===== config.mk =====
export PLATFORM = ihp-sg13g2
export DESIGN_NAME = fa32_operand_skew
export DESIGN_NICKNAME = d
export VERILOG_FILES = /design/src/rtl/fa32_pkg.sv /design/src/rtl/op_fifo.sv /design/src/rtl/fa32_operand_skew.sv
export SDC_FILE = /design/constraint.sdc
export NUM_CORES = 1
export LEC_CHECK = 0
export ABC_AREA = 1
export ABC_CLOCK_PERIOD_IN_PS = 1850
export BUFFER_PORTS_ARGS = -buffer_cell sg13g2_buf_2
export CAP_MARGIN = 20
export CORE_AREA = 20 20 260 263
export CTS_CLUSTER_SIZE = 5
export DETAILED_ROUTE_END_ITERATION = 10
export DIE_AREA = 0 0 280 283
export PLACE_DENSITY = 0.86
export REMOVE_ABC_BUFFERS = 1
export SLEW_MARGIN = 20
export SYNTH_ARGS = -nofsm -noshare
export SYNTH_HDL_FRONTEND = slang
export SYNTH_SLANG_ARGS = --single-unit

===== constraint.sdc =====
create_clock -name clk -period 1.85 [get_ports clk]
set_input_delay 0.37 -clock clk [delete_from_list [all_inputs] [get_ports clk]]
set_output_delay 0.37 -clock clk [all_outputs]
set_load 0.05 [all_outputs]

===== src/rtl/fa32_pkg.sv =====
// Shared constants and operand payload for the fa32bit byte-lane adder front end.
package fa32_pkg;

  localparam int unsigned LANE_W     = 8;
  localparam int unsigned NUM_LANES  = 4;
  localparam int unsigned DATA_W     = LANE_W * NUM_LANES;
  localparam int unsigned SUM_LAT    = 5;
  localparam int unsigned FIFO_DEPTH = 4;

  // Occupancy counter width for a FIFO of the given depth (must reach DEPTH itself).
  function automatic int unsigned level_w(input int unsigned depth);
    return $clog2(depth) + 1;
  endfunction

  localparam int unsigned LEVEL_W = level_w(FIFO_DEPTH);

  typedef struct packed {
    logic [DATA_W-1:0] a;
    logic [DATA_W-1:0] b;
    logic              cin;
  } op_pair_t;

  localparam int unsigned PAIR_W = $bits(op_pair_t);

endpackage


===== src/rtl/op_fifo.sv =====
// Synchronous FIFO with registered full/empty flags and occupancy; no empty bypass.
module op_fifo #(
  parameter int unsigned DEPTH = 4,
  parameter int unsigned W     = 69
) (
  input  logic                   clk,
  input  logic                   rst,
  input  logic                   push,
  input  logic                   pop,
  input  logic [W-1:0]           wdata,
  output logic [W-1:0]           rdata_c,
  output logic                   full,
  output logic                   empty,
  output logic [$clog2(DEPTH):0] level
);

  localparam int unsigned PTR_W = $clog2(DEPTH);
  localparam int unsigned LVL_W = PTR_W + 1;

  logic [W-1:0]     mem [DEPTH];
  logic [PTR_W-1:0] wr_ptr;
  logic [PTR_W-1:0] rd_ptr;
  logic             do_push;
  logic             do_pop;
  logic [LVL_W-1:0] level_nxt;

  assign do_push = push && !full;
  assign do_pop  = pop && !empty;
  assign rdata_c = mem[rd_ptr];

  // Next occupancy; a simultaneous push and pop leaves it unchanged.
  always_comb begin
    level_nxt = level;
    if (do_push && !do_pop) begin
      level_nxt = level + LVL_W'(1);
    end else if (!do_push && do_pop) begin
      level_nxt = level - LVL_W'(1);
    end
  end

  // Storage array; contents need no reset since occupancy gates every read.
  always_ff @(posedge clk) begin
    if (do_push) begin
      mem[wr_ptr] <= wdata;
    end
  end

  // Pointers wrap naturally because DEPTH is a power of two.
  always_ff @(posedge clk) begin
    if (rst) begin
      wr_ptr <= '0;
      rd_ptr <= '0;
      level  <= '0;
      full   <= 1'b0;
      empty  <= 1'b1;
    end else begin
      if (do_push) wr_ptr <= wr_ptr + PTR_W'(1);
      if (do_pop)  rd_ptr <= rd_ptr + PTR_W'(1);
      level <= level_nxt;
      full  <= (level_nxt == LVL_W'(DEPTH));
      empty <= (level_nxt == '0);
    end
  end

endmodule


===== src/rtl/fa32_operand_skew.sv =====
// Operand feeder for fa32bit: buffers pairs, skews byte lanes, and tracks sum coherence.
module fa32_operand_skew
  import fa32_pkg::*;
#(
  parameter int unsigned DEPTH = FIFO_DEPTH,
  parameter int unsigned TAGW  = 4
) (
  input  logic                      clk,
  input  logic                      rst,
  input  logic                      in_valid,
  output logic                      in_ready,
  input  logic [31:0]               in_a,
  input  logic [31:0]               in_b,
  input  logic                      in_cin,
  input  logic [TAGW-1:0]           in_tag,
  input  logic                      issue_en,
  output logic [31:0]               a_sk,
  output logic [31:0]               b_sk,
  output logic                      cin_sk,
  output logic                      sum_valid,
  output logic [TAGW-1:0]           sum_tag,
  output logic [level_w(DEPTH)-1:0] level
);

  localparam int unsigned ENT_W = PAIR_W + TAGW;

  op_pair_t          in_pair;
  op_pair_t          head_pair;
  logic [TAGW-1:0]   head_tag;
  logic [ENT_W-1:0]  head_c;
  logic              full;
  logic              empty;
  logic              issue;

  assign in_pair  = '{a: in_a, b: in_b, cin: in_cin};
  assign in_ready = !full;
  assign issue    = issue_en && !empty;
  assign {head_tag, head_pair} = head_c;

  op_fifo #(
    .DEPTH (DEPTH),
    .W     (ENT_W)
  ) u_fifo (
    .clk     (clk),
    .rst     (rst),
    .push    (in_valid),
    .pop     (issue),
    .wdata   ({in_tag, in_pair}),
    .rdata_c (head_c),
    .full    (full),
    .empty   (empty),
    .level   (level)
  );

  // Carry-in travels with lane 0; idle cycles inject zero.
  always_ff @(posedge clk) begin
    if (rst) begin
      cin_sk <= 1'b0;
    end else begin
      cin_sk <= issue ? head_pair.cin : 1'b0;
    end
  end

  for (genvar k = 0; k < NUM_LANES; k++) begin : g_lane
    logic [LANE_W-1:0] a_line [k+1];
    logic [LANE_W-1:0] b_line [k+1];

    // Lane k delay line of k+1 stages, shifting every cycle; bubbles enter as zero.
    always_ff @(posedge clk) begin
      if (rst) begin
        for (int j = 0; j <= k; j++) begin
          a_line[j] <= '0;
          b_line[j] <= '0;
        end
      end else begin
        a_line[0] <= issue ? head_pair.a[k*LANE_W +: LANE_W] : '0;
        b_line[0] <= issue ? head_pair.b[k*LANE_W +: LANE_W] : '0;
        for (int j = 1; j <= k; j++) begin
          a_line[j] <= a_line[j-1];
          b_line[j] <= b_line[j-1];
        end
      end
    end

    assign a_sk[k*LANE_W +: LANE_W] = a_line[k];
    assign b_sk[k*LANE_W +: LANE_W] = b_line[k];
  end

  logic            tok     [SUM_LAT];
  logic [TAGW-1:0] tok_tag [SUM_LAT];

  // Token line: an issue surfaces as sum_valid exactly SUM_LAT edges later.
  always_ff @(posedge clk) begin
    if (rst) begin
      for (int j = 0; j < int'(SUM_LAT); j++) begin
        tok[j]     <= 1'b0;
        tok_tag[j] <= '0;
      end
      sum_valid <= 1'b0;
      sum_tag   <= '0;
    end else begin
      tok[0]     <= issue;
      tok_tag[0] <= issue ? head_tag : '0;
      for (int j = 1; j < int'(SUM_LAT); j++) begin
        tok[j]     <= tok[j-1];
        tok_tag[j] <= tok_tag[j-1];
      end
      sum_valid <= tok[SUM_LAT-1];
      sum_tag   <= tok_tag[SUM_LAT-1];
    end
  end

endmodule


==> metrics, run 1 <==
Hold Vio Cnt, Final 0; post-route ant nets 0; share of cells above drive strength 1 10.3%; sequential fraction of the synthesis area 65.4%; largest net degree at the start of global routing 17; Root Buffer buf_8; Worst setup SP type register; final setup TNS 0 ps; vias in the first global route 15400; Die ar. 79200 µm²; core footprint 57000 µm²; cell row count 63; critical path, cell by cell inv_1 > buf_2 > buf_1 > buf_1 > a21oi_1 > o21ai_1 > a21oi_1; Crit. End Element register; drt total wl 70600 µm; final core utilization 79.8%; PortBufs 146; failing checks fanout limit; dpl hpwl 46000 µm; max-cap violations 0; Worst path slowest cell dfrbpq_1; area leader, netlist dfrbpq_1; CTS Sinks 478; clock slew at reported path FFs 20 ps; DRC marker count from the first detailed-route iteration 1005; final worst-path cycle share 82.0%; Clock Latency Late Sink 410 ps; htree depth 4; mean area per synthesized cell 18.6 µm²; outcome finished with violations; WP buf/inv 4; Worst slew margin 89.8%; skew final 11.4 ps; Vias/cell 5.67; maximum fanout along the worst path 8; post-CTS sizing 0; initial antenna violation count 0; most frequent cells in the layout dfrbpq_1 (478), tiehi (478), o21ai_1 (345), nand2_1 (293), buf_1 (204); grt total ovfl 0; cells after synthesis 1929; ranking of synthesized cells by area dfrbpq_1 (65%), o21ai_1 (8.7%), nand2_1 (5.9%); drt first pass iters 5; Slowest Stage Delay on Critical Path 250 ps; die height 283 µm; FILL cells 1999; post-synthesis cell type count 22; initial core utilization 62.8%; slew of the pin with the lowest slew margin 256 ps; post-route insts no fill 2720; crit path setup slack, layout 334 ps; Place WS 346 ps; cts hold-fix bufs 0; DR WL/cell 26.0 µm; first-pass GRT wire length 109000 µm; CTS tree done; I/O pin count 147; DR DRC count 0; Area Overhead vs Synth 27.1%; n_diodes 0; CP Data Arrival Time 1780 ps; post-synthesis sequential element count 478; Overall Power 33.5 mW; Post-synth top flop dfrbpq_1; static leakage 1110 nW; Critical Path RT 2120 ps; area of placed instances 40400 µm²; top cell type's share of synthesized area 65.4%; RePlAce Congestion 0.506; Taps Inserted 0; postcts setup bufs 0; Finished Cell Area 45500 µm²; cell total after placement 2606; min cycle time layout 1520 ps; Max Transition Viols Final 0; Fmax 660 MHz; CTS max path bufs 3; Crit path max-delay family buffers and inverters; peak supply drop 18300 µV; PwrDens 736 nW/µm²; Mapped Area 35800 µm²; RSZ-0062 raised after global routing no; gr usage total 11.5%; vias 15400; worst hold path type in2reg; fin nets 2794; max-fanout violation count 1; hold_ws 201 ps; CTS buffer count 113; Die Wd 280 µm; WS Path Type reg2reg; Warnings, synthesis 3; setup violators final 0
## worst reg2reg max path: cells and delay by family, from the launching register on
family / cells / stage delay [ps]
AO/OA/AOI/OAI: 3 / 290
flip-flops: 1 / 250
buffers and inverters: 4 / 840
## logic make-up (layout without fill, tap and decap cells)
logic type	after synthesis	after routing	share of synthesized area, %
buffers and inverters	315	629	7.28
AOI/OAI and AO/OA	485	485	12.3
other	1	478	0.0203
xor gates and xnor gates	3	3	0.122
and+or+nand+nor	647	647	14.9
DFF	478	478	65.4
## where the power goes
group | internal (mW) | total (mW) | switching (mW)
registers | 17.0 | 17.8 | 0.796
logic | 1.27 | 3.31 | 2.04
clock network | 8.80 | 12.4 | 3.60
total | 27.1 | 33.5 | 6.43
## area by class of cell
| type | count | area (µm²) | share of cell area, % |
|---|---|---|---|
| Tie cell | 478 | 3470 | 7.62 |
| Clock inverter | 1 | 7.26 | 0.0159 |
| Inverter | 154 | 846 | 1.86 |
| Multi-Input combinational cell | 1135 | 9790 | 21.5 |
| Clock buffer | 113 | 5100 | 11.2 |
| Sequential cell | 478 | 23400 | 51.4 |
| Timing Repair Buffer | 361 | 2910 | 6.39 |
## path summary, 6_finish.rpt
path | from | endpoint | slack (ps) | depth (start not counted)
setup reg to reg | register | g_lane[1].a_line[0][5]$_SDFF_PP0_ | 330 | 7
setup / recovery | register | g_lane[1].a_line[0][5]$_SDFF_PP0_ | 330 | 7
hold reg to reg | g_lane[3].a_line[0][6]$_SDFF_PP0_ | g_lane[3].a_line[1][6]$_SDFF_PP0_ | 250 | 1
hold / removal | rst | tok[0]$_SDFF_PP0_ | 200 | 2
## flip-flops by register name, summed over array words and instances (netlist names), named ones only
register / cells
u_fifo.full: 1
u_fifo.rd_ptr: 2
u_fifo.empty: 1
u_fifo.mem: 276
sum_valid: 1
tok: 5
u_fifo.wr_ptr: 2
sum_tag: 4
g_lane.a_line: 80
tok_tag: 20
cin_sk: 1
g_lane.b_line: 80
u_fifo.level: 3
## Yosys cell counts, types with 7 or more instances
library cell / count
a21oi_1: 140
buf_1: 79
buf_2: 29
buf_4: 38
buf_8: 14
dfrbpq_1: 478
inv_1: 152
nand2_1: 293
nand2b_1: 138
nand3_1: 73
nor2_1: 7
nor2b_1: 123
o21ai_1: 345
## routing by layer
layer / wire length (µm) / global-route usage, %
Metal3: 26400 / 15.5
Metal2: 39400 / 31.2
Metal5: 86 / 0.0131
Metal4: 4760 / 1.02
Power figures use the tool's default switching activity.
==> inputs of run 2 (changes only) <==
- ABC_CLOCK_PERIOD_IN_PS: 1850 -> 1500
- CORE_AREA: 20 20 260 263 -> 20 20 268 271
- DIE_AREA: 0 0 280 283 -> 0 0 288 291
- PLACE_DENSITY: 0.86 -> 0.81
- clock period: 1.85 -> 1.5 ns (I/O delays scaled with it)
==> metrics, run 2 (same netlist as run 1, synthesis figures left out) <==
outcome finished with violations; failing checks fanout limit; clock slew at reported path FFs 20 ps; setup violators final 0; PortBufs 146; Clock Latency Late Sink 410 ps; clock share of power 37.0%; gr usage total 10.0%; first-pass GRT wire length 101000 µm; Worst setup SP type register; DR WL/cell 23.7 µm; Vias/cell 5.41; max reg flops 276; CTS max path bufs 3; Worst path slowest cell dfrbpq_1; Worst Hold Endpoint u_fifo.level[1]$_SDFF_PP0_; Top reg by flops u_fifo.mem; Die Wd 288 µm; DR DRC count 0; I/O pin count 147; Seq. cell area 23400 µm²; combinational power share 9.6%; Crit. End Element register; most frequent cells in the layout dfrbpq_1 (478), tiehi (478), o21ai_1 (345), nand2_1 (293), buf_1 (185); Worst slew margin 89.8%; DRC marker count from the first detailed-route iteration 852; Hold Path Cell Cnt 2; core footprint 60900 µm²; cell row count 65; CTS buffer count 113; max-fanout violation count 1; Slowest Stage Delay on Critical Path 240 ps; Die ar. 83800 µm²; share of cells above drive strength 1 11.2%; die height 291 µm; RR Endpoint g_lane[3].b_line[0][2]$_SDFF_PP0_; cts hold-fix bufs 0; htree depth 4; Fmax 751 MHz; Critical Path RT 1780 ps; Int Power 33.4 mW; max-cap violations 0; Area Overhead vs Synth 27.5%; Place WS 91.9 ps; Root Buffer buf_8; flop2flop setup slack 170 ps; maximum fanout along the worst path 8; WS Path Type reg2reg; P_sw 7.66 mW; Taps Inserted 0; multi-input logic area 9790 µm²; PwrDens 900 nW/µm²; RePlAce Congestion 0.518; Max Transition Viols Final 0; CTS tree done; fin nets 2799; slew of the pin with the lowest slew margin 256 ps; largest net degree at the start of global routing 17; drt total wl 64600 µm; peak supply drop 13800 µV; RSZ-0062 raised after global routing no; crit path setup slack, layout 168 ps; final worst-path cycle share 88.8%; CP Data Arrival Time 1610 ps; initial core utilization 58.9%; critical path, cell by cell inv_1 > buf_2 > buf_2 > buf_1 > a21oi_1 > o21ai_1 > a21oi_1; dpl hpwl 44800 µm; skew final 5.96 ps; Hold Vio Cnt, Final 0; min cycle time layout 1330 ps; post-CTS sizing 0; vias 14700; n_diodes 0; number of cells on the worst reg-to-reg path 7; FILL cells 2397; initial antenna violation count 0; static leakage 1320 nW; final core utilization 75.1%; worst hold path type in2reg; CTS Sinks 478; hold path start rst; postcts setup bufs 0; Reg power frac 53.4%; biggest regs u_fifo.mem x276, g_lane.a_line x80, g_lane.b_line x80; drt first pass iters 5; Sw Share 18.6%; vias in the first global route 14900; grt total ovfl 0; post-route ant nets 0
==> run 2: cell types whose count changed in the layout (fill, tap and decap cells not counted), sizes merged <==
cell,before,now
buf,474,479
==> run 2: worst max path at each step <==
stage / startpoint / end / slack [ps] / cells past startpoint
finish: register / g_lane[3].b_line[0][2]$_SDFF_PP0_ / 170 / 7
global route: register / g_lane[3].b_line[0][2]$_SDFF_PP0_ / 40 / 7
CTS: register / g_lane[0].b_line[0][0]$_SDFF_PP0_ / 180 / 7
detailed placement: in_valid / u_fifo.mem[3][13]$_DFFE_PP_ / 90 / 10
global placement: in_valid / u_fifo.mem[2][43]$_DFFE_PP_ / 180 / 7
floorplan: register / g_lane[3].a_line[0][3]$_SDFF_PP0_ / -1950 / 4
==> run 2: final cells by class <==
class	count	share of cell area, %
Inverter	154	1.85
Multi-Input combinational cell	1135	21.4
Sequential cell	478	51.3
Tie cell	478	7.59
Timing Repair Buffer	366	6.69
Clock buffer	113	11.2
Clock inverter	1	0.0159
==> run 2: per-stage QoR <==
stage | instances | power (mW) | setup TNS, ps | area (µm²) | hold WS [ps]
2_1_floorplan | 2245 | 24.5 | -282830 | 37500 | 243
3_3_place_gp | 2610 | 25.5 | 0 | 40600 | 247
3_5_place_dp | 2611 | 25.8 | 0 | 40600 | 248
4_1_cts | 2725 | 41.1 | 0 | 45700 | 44.7
5_1_grt | 2725 | 42.3 | 0 | 45700 | 39.4
6_report | 2725 | 41.1 | 0 | 45700 | 76.6
==> run 2: power groups by stage <==
stage          combinational, mW  clock (mW)  sequential (mW)
2_1_floorplan               2.65           0             21.8
3_3_place_gp                3.56           0             21.9
3_5_place_dp                3.75           0             22.0
4_1_cts                     3.89        15.3             21.9
5_1_grt                     4.44        15.8             22.1
6_report                    3.95        15.2             21.9
==> run 2: per-layer routing <==
| layer | global-route usage, % | wire [µm] | vias up | part of all wire, % |
|---|---|---|---|---|
| Metal5 | 0 | 20 | - | 0.031 |
| Metal4 | 0.252 | 2630 | 5 | 4.1 |
| Metal3 | 14.5 | 25700 | 423 | 40 |
| Metal2 | 26.7 | 36300 | 6602 | 56 |
| Metal1 | - | - | 7708 | - |
==> run 2: worst max-delay path: cells and delay by family (launching register included) <==
kind                   cells  cell delay, ps
flip-flops                 1             240
buffers and inverters      4             720
AO/OA/AOI/OAI              3             240
